[src/rtl/pulse_train_gen.sv]
// Bounce-free pulse train generator: emits req_count pulses of HIGH_CYCLES high /
// LOW_CYCLES low on a registered output, with abort and one-cycle done.
module pulse_train_gen #(
  parameter int HIGH_CYCLES = 1000,
  parameter int LOW_CYCLES  = 1000,
  parameter int COUNT_WIDTH = 8
) (
  input  logic                   clk,
  input  logic                   rst,
  input  logic                   req_valid,
  input  logic [COUNT_WIDTH-1:0] req_count,
  output logic                   req_ready,
  input  logic                   abort,
  output logic                   busy,
  output logic                   done,
  output logic                   out
);

  localparam int MAXC = (HIGH_CYCLES > LOW_CYCLES) ? HIGH_CYCLES : LOW_CYCLES;
  localparam int TW   = $clog2(MAXC + 1);

  localparam logic [TW-1:0]          H_LAST = TW'(HIGH_CYCLES - 1);
  localparam logic [TW-1:0]          L_LAST = TW'(LOW_CYCLES - 1);
  localparam logic [TW-1:0]          T_ONE  = TW'(1);
  localparam logic [COUNT_WIDTH-1:0] R_ONE  = COUNT_WIDTH'(1);

  typedef enum logic [1:0] {IDLE, HIGH, LOW} state_e;

  state_e                 state_q, state_d;
  logic [TW-1:0]          timer_q, timer_d;
  logic [COUNT_WIDTH-1:0] rem_q,   rem_d;
  logic                   out_q,   out_d;
  logic                   done_q,  done_d;

  always_ff @(posedge clk) begin
    if (rst) begin
      state_q <= IDLE;
      timer_q <= '0;
      rem_q   <= '0;
      out_q   <= 1'b0;
      done_q  <= 1'b0;
    end else begin
      state_q <= state_d;
      timer_q <= timer_d;
      rem_q   <= rem_d;
      out_q   <= out_d;
      done_q  <= done_d;
    end
  end

  // Abort collapses the train into a single final low phase (remaining=1),
  // so the line always sees a full LOW_CYCLES low before the next request.
  always_comb begin
    state_d = state_q;
    timer_d = timer_q;
    rem_d   = rem_q;
    done_d  = 1'b0;
    case (state_q)
      IDLE: begin
        if (req_valid) begin
          if (req_count == '0) begin
            done_d = 1'b1;
          end else begin
            state_d = HIGH;
            timer_d = '0;
            rem_d   = req_count;
          end
        end
      end
      HIGH: begin
        if (abort) begin
          state_d = LOW;
          timer_d = '0;
          rem_d   = R_ONE;
        end else if (timer_q == H_LAST) begin
          state_d = LOW;
          timer_d = '0;
        end else begin
          timer_d = timer_q + T_ONE;
        end
      end
      LOW: begin
        if (abort) begin
          state_d = LOW;
          timer_d = '0;
          rem_d   = R_ONE;
        end else if (timer_q == L_LAST) begin
          timer_d = '0;
          if (rem_q <= R_ONE) begin
            state_d = IDLE;
            rem_d   = '0;
            done_d  = 1'b1;
          end else begin
            state_d = HIGH;
            rem_d   = rem_q - R_ONE;
          end
        end else begin
          timer_d = timer_q + T_ONE;
        end
      end
      default: begin
        state_d = IDLE;
        timer_d = '0;
        rem_d   = '0;
      end
    endcase
    out_d = (state_d == HIGH);
  end

  always_comb begin
    busy      = (state_q != IDLE);
    req_ready = (state_q == IDLE);
    out       = out_q;
    done      = done_q;
  end

endmodule

[config.mk]
export PLATFORM = ihp-sg13g2
export DESIGN_NAME = pulse_train_gen
export DESIGN_NICKNAME = d
export VERILOG_FILES = /design/src/rtl/pulse_train_gen.sv
export SDC_FILE = /design/constraint.sdc
export NUM_CORES = 1
export LEC_CHECK = 0
export ABC_AREA = 1
export CORE_MARGIN = 20
export CORE_UTILIZATION = 40
export DETAILED_ROUTE_END_ITERATION = 10
export DONT_BUFFER_PORTS = 1
export HOLD_SLACK_MARGIN = 0.08
export PLACE_DENSITY = 0.62
export SLEW_MARGIN = 20
export SYNTH_ARGS = -nofsm -noshare
export SYNTH_HDL_FRONTEND = slang
export SYNTH_SLANG_ARGS = --single-unit
[constraint.sdc]
create_clock -name clk -period 1.1 [get_ports clk]
set_input_delay 0.275 -clock clk [delete_from_list [all_inputs] [get_ports clk]]
set_output_delay 0.275 -clock clk [all_outputs]
set_load 0.01 [all_outputs]
# Yosys cells after proc, flatten, opt, wreduce, memory -nomap -nowiden
# Cells that the tools add are included.
classes:
  bitwise_logic: 0
  n_addsub: 2
  reduce_logical: 6
  n_lt_le_gt_ge: 1
  multipliers: 0
  n_mux: 26
  n_shift: 0
  n_div: 0
  n_eq_ne: 8
op_table:
  columns: ["operator", "count"]
  rows:
  - ["two-way mux 8 bit", 6]
  - ["two-way mux 10 bit", 4]
  - ["one-hot mux 8 bit (3 select lines)", 1]
  - ["one-hot mux 10 bit (2 select lines)", 1]
  - ["two-way mux 2 bit", 6]
  - ["adder 10 x 1 -> 10 bit (second input constant)", 1]
  - ["== test 10 bit (second input constant)", 1]
  - ["less-or-equal comparator 8 x 1 -> 1 bit (second input constant)", 1]
  - ["logical NOT 8 bit", 1]
  - ["subtractor 8 x 1 -> 8 bit (second input constant)", 1]
  - ["two-way mux 1 bit", 6]
  - ["!= test 2 bit (second input constant)", 3]
  - ["one-hot mux 2 bit (3 select lines)", 1]
  - ["== test 2 x 1 -> 1 bit (second input constant)", 2]
  - ["AND reduction 4 bit", 1]
  - ["!= test 3 bit (second input constant)", 1]
  - ["== test 2 bit (second input constant)", 1]
  - ["logical NOT 2 bit", 1]
  - ["one-hot mux 1 bit (2 select lines)", 1]
  - ["AND reduction 2 bit", 1]
  - ["nonzero test 2 bit", 1]
  - ["OR reduction 2 bit", 1]
word_totals:
  latchBits: 0
  mem_bits_ro: 0
  word_cells: 48
  ramBits: 0
  in_bits: 12
  output_inout_bits: 4
  reg_bits: 22
  mem_count: 0

# Longest topological paths before layout
# Gate-level depths: netlist of the first run.
logic_depth:
  word_depth: 6
  mapped_depth: 10
  depth_no_buf: 10

# Worst setup path after synthesis of the first run
# Ideal clock, no wire load.
synth_path:
  path_type: "input -> register"
  from: "input port req_count[5]"
  to: "register rem_q[1]"
  t_required_ns: 0.974
  setup_ns: 0.126
  slack_ns: 0.040
  arrival_ns: 0.934
  cell_stages: 9
  path_buffers: 0
  cell_sequence: "nor2_2 > nand2_1 > nor2_2 > nor2_1 > nor2_2 > nor2_2 > inv_4 > nand2_1 > a21oi_1"
synth_via:
  elab_chain_cells: 3
synth_rtl:
  columns: ["item", "line", "rtl"]
  rows:
  - ["start: declaration", "11", "input logic [COUNT_WIDTH-1:0] req_count,"]
  - ["logical NOT 8 bit", "61", "if (req_count == '0) begin"]
  - ["!= test 2 bit (no source line)", null, null]
  - ["AND reduction 4 bit (no source line)", null, null]
  - ["end signal: assignment", "45", "rem_q <= rem_d;"]
  - ["end: declaration", "31", "logic [COUNT_WIDTH-1:0] rem_q, rem_d;"]
# Every way passes these cells.
# A chain may end at the register's enable or synchronous reset.

# Worst setup path after layout of the first run
layout_path:
  from: "register timer_q[0]"
  to: "register timer_q[8]"
layout_via:
  elab_chain_cells: 4
  elab_cells_between_ends: 5
  cone_classes: "add/sub: 1; eq/ne: 1; mux: 3"
layout_rtl:
  columns: ["item", "line", "rtl"]
  rows:
  - ["start: declaration", "30", "logic [TW-1:0] timer_q, timer_d;"]
  - ["start signal: assignment", "44", "timer_q <= timer_d;"]
  - ["adder 10 x 1 -> 10 bit / == test 10 bit (equally long branches)", null, null]
  - ["two-way mux 10 bit (*)", "75, 87", null]
  - ["two-way mux 10 bit (*)", "71", "if (abort) begin"]
  - ["one-hot mux 10 bit (2 select lines) (*)", "58", "case (state_q)"]
# Every way passes the cells marked *; elsewhere a longest branch is shown, timed or not.

==> metrics.cfg, run 1 <==
[worst_setup_path]
rr_startpoint=timer_q[0]
reg2reg_to=timer_q[8]
reg2reg_depth=9
critPathKind=register to register
cp.required_ns=1.17
arrival_ns=1.20
worst_setup_path_end_kind=register
worstPathMaxFanout=3
startpoint_type=register
r2r_slack_ns=-0.03

[grt]
grt_max_degree=12
grt_overflow=0
grt_pass1_wl_um=7630
grt_pass1_vias=1296
antenna_found_initial=0
track_usage=0.0493

[yosys]
yosysWarnings=1
synth.distinct_cells=19
ys_ff_latch=21
avgSynthCellArea_sq_um=12.8
syn_area_sq_mm=0.00240
yosysSeqAreaShare=0.429
postSynthCellCount=188

[clock_tree]
cts.root.buffer_cell=buf_4
h-tree-depth=2
holdBufCountCts=0
cts_buffers=5
clock_latency_ns=0.19
clock-sinks=21
clock_path_buffers=2
cts_tree=done
clkSlewWorstSetupHoldPaths_ns=0.05

[power]
p_total_mw=1.74
peakVddDrop_v=0.00658
powerDensity_mw_per_mm2=568
p_leak_nw=160

[min_path]
holdPathStages=1
hold_class=input pin to register
worstHoldStart=rst
min_delay_worst_endpoint=rem_q[3]

[outcome]
outcome=complete, but fails checks
violations=negative setup slack

[route]
antenna_left=0
wl_metal2_um=2580
via_count=1349
metal4_length_um=193
first_iter_violations=61
dr_wl_metal3_um=2100
wl_um=4880
drt-pass1-iter-count=4
drt_drc_violations_left=0
via_per_inst=5.48
wire_per_inst_um=19.8

[floorplan]
pin_count=16
die_w_um=117
rows=19
core-area_sq_mm=0.00555
start_util=0.432
chipHeight_um=117
n_tap_cell=0
dieArea_sq_mm=0.0138

[timing]
fmax_ghz=0.883
fin_ws_ns=-0.0331
rsz0062_at_grt=true
period_minus_slack_ns=1.13
worst_pin_slew_ns=0.170
drv_fanout=0
finalCritPeriodShare=1.03
finalMaxSlewViolations=0
final-setup-viol-count=2
hold_viol_final=0
skew_ns=0.00482
max-slew-margin-rel=0.932

[finish]
insertedDiodeCount=0
synthToLayoutAreaGrowth_pct=27.5
nets=257
drive_above_1_share=0.285

[place]
place_congestion=0.471
pre_cts_slack_ns=-0.0473
dp_hpwl_um=3670
port_buffers=0

[flow_run]
maxCapViolCount=0

==> cells in the final DEF (no fill, tap or decap) <==
| cell type | n |
|---|---|
| a21oi_1 | 4 |
| a21oi_2 | 6 |
| a221oi_1 | 1 |
| a22oi_1 | 2 |
| buf_1 | 21 |
| buf_2 | 6 |
| buf_4 | 7 |
| buf_8 | 2 |
| dfrbpq_1 | 14 |
| dfrbpq_2 | 7 |
| inv_1 | 22 |
| inv_2 | 2 |
| inv_4 | 2 |
| nand2_1 | 24 |
| nand2_2 | 17 |
| nand2b_1 | 2 |
| nand3_1 | 7 |
| nand4_1 | 2 |
| nor2_1 | 25 |
| nor2_2 | 14 |
| nor2b_1 | 5 |
| nor2b_2 | 2 |
| nor3_1 | 9 |
| nor3_2 | 5 |
| o21ai_1 | 15 |
| tiehi | 21 |
| xor2_1 | 2 |
==> cell families after synthesis <==
kind of cell	synth area share
other cells	0.00302
simple gates	0.387
buf+inv	0.0597
compound gates	0.110
xor+xnor	0.0121
flops	0.429
==> synth_stat cells <==
cell type / instances / share of area
a22oi_1: 2 / 0.0090
nand2_2: 6 / 0.027
nand3_1: 7 / 0.026
o21ai_1: 15 / 0.057
inv_1: 21 / 0.048
tiehi: 1 / 0.0030
nor2b_1: 7 / 0.026
a21oi_1: 10 / 0.038
nand2_1: 35 / 0.11
buf_1: 1 / 0.0030
nand2b_1: 2 / 0.0076
a221oi_1: 1 / 0.0060
nor2_2: 9 / 0.041
nor2_1: 30 / 0.091
inv_4: 2 / 0.0091
nor3_1: 14 / 0.053
xor2_1: 2 / 0.012
dfrbpq_1: 21 / 0.43
nand4_1: 2 / 0.0091
==> per-layer routing <==
| layer | GRT usage | vias up | part of all wire |
|---|---|---|---|
| Metal1 | - | 716 | - |
| Metal2 | 0.122 | 599 | 0.53 |
| Metal3 | 0.0807 | 31 | 0.43 |
| Metal4 | 0 | 3 | 0.040 |
| Metal5 | 0 | - | 0.0018 |
==> area by class of cell <==
class,instances,area (sq um)
fill,354,2490
multi-input combinational,142,1360
sequential,21,1040
timing repair buffer,31,283
tie,21,152
inverter,23,140
clock buffer,5,72.6
clock inverter,3,16.3
==> report_power, final <==
group / internal (mW) / total (mW) / switching [mW]
clock network: 0.176 / 0.355 / 0.179
logic: 0.113 / 0.280 / 0.166
registers: 1.08 / 1.10 / 0.0221
==> registers in the layout (all words and copies together), names as in the netlist <==
name	flops
out	1
timer_q	10
state_q	1
done	1
rem_q	8
==> stage by stage <==
| stage | TNS [ns] | util | hold slack [ns] | instance area (sq um) | cells |
|---|---|---|---|---|---|
| detailed placement | -0.191 | 0.493 | 0.307 | 2730 | 231 |
| global placement | -0.0195 | 0.493 | 0.284 | 2730 | 231 |
| global route | -0.564 | 0.551 | 0.118 | 3060 | 246 |
| floorplan | 0 | - | 0.279 | 2550 | 208 |
| CTS | 0 | 0.514 | 0.133 | 2850 | 240 |
| finish | -0.0547 | 0.551 | 0.128 | 3060 | 246 |
==> critical path: stages (launching register included) <==
cell and delay [ns]:
dfrbpq_1 0.20, buf_2 0.10, nand2_2 0.05, nor2b_1 0.06, nand3_1 0.11, nor2b_1 0.12, nand2_2 0.12, nor2_2 0.12
nor2_2 0.06, nor3_2 0.06
==> worst max-delay path by stage <==
stage | startpoint | to | cells past startpoint
global placement | req_count[2] | timer_q[9] | 10
detailed placement | timer_q[1] | rem_q[0] | 9
global route | timer_q[0] | timer_q[9] | 9
floorplan | req_count[5] | rem_q[1] | 9
finish | timer_q[0] | timer_q[8] | 9
CTS | out | rem_q[0] | 8
==> timing repair <==
| action | 4_1_cts | 5_1_grt |
|---|---|---|
| setup buffers | 1 | 6 |
| endpoints found under the setup margin | 7 | 20 |
| pin swaps | 1 | 17 |
| gates resized for setup | 3 | 42 |
No activity file was read; power rests on OpenSTA's default activity.
==> run 2: changes to the inputs <==
--- a/config.mk
+++ b/config.mk
@@ -6,12 +6,13 @@
 export NUM_CORES = 1
 export LEC_CHECK = 0
 export ABC_AREA = 1
+export CORE_ASPECT_RATIO = 2
 export CORE_MARGIN = 20
-export CORE_UTILIZATION = 40
+export CORE_UTILIZATION = 30
 export DETAILED_ROUTE_END_ITERATION = 10
 export DONT_BUFFER_PORTS = 1
 export HOLD_SLACK_MARGIN = 0.08
-export PLACE_DENSITY = 0.62
+export PLACE_DENSITY = 0.5
 export SLEW_MARGIN = 20
 export SYNTH_ARGS = -nofsm -noshare
 export SYNTH_HDL_FRONTEND = slang
==> metrics.cfg, run 2 (synthesis gave the netlist of run 1 again) <==
[min_path]
hold_class=input pin to register
holdPathStages=1
worstHoldStart=rst
min_delay_worst_endpoint=rem_q[4]

[grt]
grt_overflow=0
antenna_found_initial=0
grt_max_degree=12
grt_pass1_wl_um=7860
grt_pass1_vias=1227
track_usage=0.0436

[place]
place_congestion=0.469
dp_hpwl_um=4260
dp_cells=249
port_buffers=0

[worst_setup_path]
critPathKind=register to register
worstPathMaxFanout=6
startpoint_type=register
arrival_ns=1.20
reg2reg_depth=10
rr_startpoint=timer_q[1]
reg2reg_to=rem_q[0]
r2r_slack_ns=-0.02
worst_setup_path_end_kind=register
cp.required_ns=1.18

[route]
wire_per_inst_um=19.7
wl_um=5270
antenna_left=0
via_count=1377
drt-pass1-iter-count=4
first_iter_violations=39
drt_drc_violations_left=0
via_per_inst=5.14

[finish]
final_cells=268
final_common_cell=buf_1
utilization=0.420
largest_register=timer_q
largestRegisters=timer_q (10), rem_q (8)
drive_above_1_share=0.243
synthToLayoutAreaGrowth_pct=33.2
nets=279
insertedDiodeCount=0
largest_reg_flops=10
final_cell_mix=42 x buf_1, 24 x inv_1, 24 x nor2_1

[outcome]
violations=negative setup slack
outcome=complete, but fails checks

[clock_tree]
holdBufCountCts=0
clock_path_buffers=2
clock-sinks=21
clkSlewWorstSetupHoldPaths_ns=0.04
cts_tree=done
clock_latency_ns=0.19
h-tree-depth=2
cts.root.buffer_cell=buf_4
cts_buffers=5

[floorplan]
n_tap_cell=0
die_w_um=103
pin_count=16
dieArea_sq_mm=0.0172
start_util=0.316
chipHeight_um=167
rows=32
core-area_sq_mm=0.00761

[timing]
rsz0062_at_grt=true
fmax_ghz=0.891
final-setup-viol-count=3
finalCritPeriodShare=1.02
skew_ns=0.00264
fin_ws_ns=-0.0226
period_minus_slack_ns=1.12
worst_pin_slew_ns=0.205
finalMaxSlewViolations=0
max-slew-margin-rel=0.918
drv_fanout=0
setup-tns-final_ns=-0.0361
hold_viol_final=0

[power]
powerDensity_mw_per_mm2=550
pwr-share-clk=0.201
p_comb_frac=0.177
p_int_mw=1.38
peakVddDrop_v=0.00483
switching_share=0.216
p_leak_nw=277
p_switching_mw=0.381
pwr-share-seq=0.622

[flow_run]
maxCapViolCount=0

## run 2: changes by cell type in the layout (fill, tap and decap cells not counted), moves of 2 or more
cell,delta
nor2b_1,-2
dfrbpq_1,+6
inv_2,-2
buf_2,+3
nor2b_2,+2
buf_1,+21
dfrbpq_2,-6
inv_1,+2
## run 2: layout make-up
cell class	count	area (sq um)
Fill cell	537	4410
Multi-Input combinational cell	142	1360
Sequential cell	21	1030
Timing Repair Buffer	53	425
Tie cell	21	152
Inverter	23	143
Clock buffer	5	72.6
Clock inverter	3	16.3
## run 2: worst max-delay path by stage
stage	start	endpoint	slack (ns)	depth (start not counted)
final	timer_q[1]	rem_q[0]	-0.02	10
after CTS	timer_q[0]	rem_q[7]	-0.02	9
after global routing	timer_q[1]	timer_q[9]	-0.1	9
after floorplan	req_count[5]	rem_q[1]	0.04	9
after detailed placement	req_count[5]	timer_q[9]	-0.05	10
after global placement	req_count[5]	timer_q[9]	-0.05	10
## run 2: timing repair
item	in CTS	in global routing
setup buffers	2	10
resized for setup	4	35
setup endpoints to repair	10	19
pin swaps	3	17
## run 2: stage by stage
stage               setup WS, ns  hold WS [ns]  cell area (sq um)  total power, mW
floorplan                 0.0397         0.279               2550             1.27
global placement         -0.0461         0.286               2850             1.36
detailed placement       -0.0470         0.296               2850             1.36
CTS                      -0.0162         0.139               2970             1.72
global route             -0.0981         0.130               3200             1.84
finish                   -0.0226         0.134               3200             1.76
## run 2: critical path, stage by stage, from the launching register on
cell	delay (ns)
dfrbpq_1	0.19
nand3_1	0.08
buf_4	0.10
nor2_2	0.06
nand2_2	0.06
nand2_2	0.04
nand2_2	0.04
nor2_2	0.14
buf_1	0.11
nand3_1	0.10
nor2b_1	0.10
## run 2: power groups by stage
stage / sequential, mW / clock [mW] / combinational, mW
after global placement: 1.11 / 0 / 0.259
after CTS: 1.09 / 0.368 / 0.263
after global routing: 1.09 / 0.407 / 0.343
after detailed placement: 1.11 / 0 / 0.258
final: 1.09 / 0.353 / 0.312
after floorplan: 1.11 / 0 / 0.165
## run 2: routing by layer
layer / global-route usage / up-vias / wire length, um
Metal1: - / 761 / -
Metal5: 0 / - / 0
Metal3: 0.0504 / 20 / 1710
Metal2: 0.135 / 596 / 3470
Metal4: 0 / 0 / 92
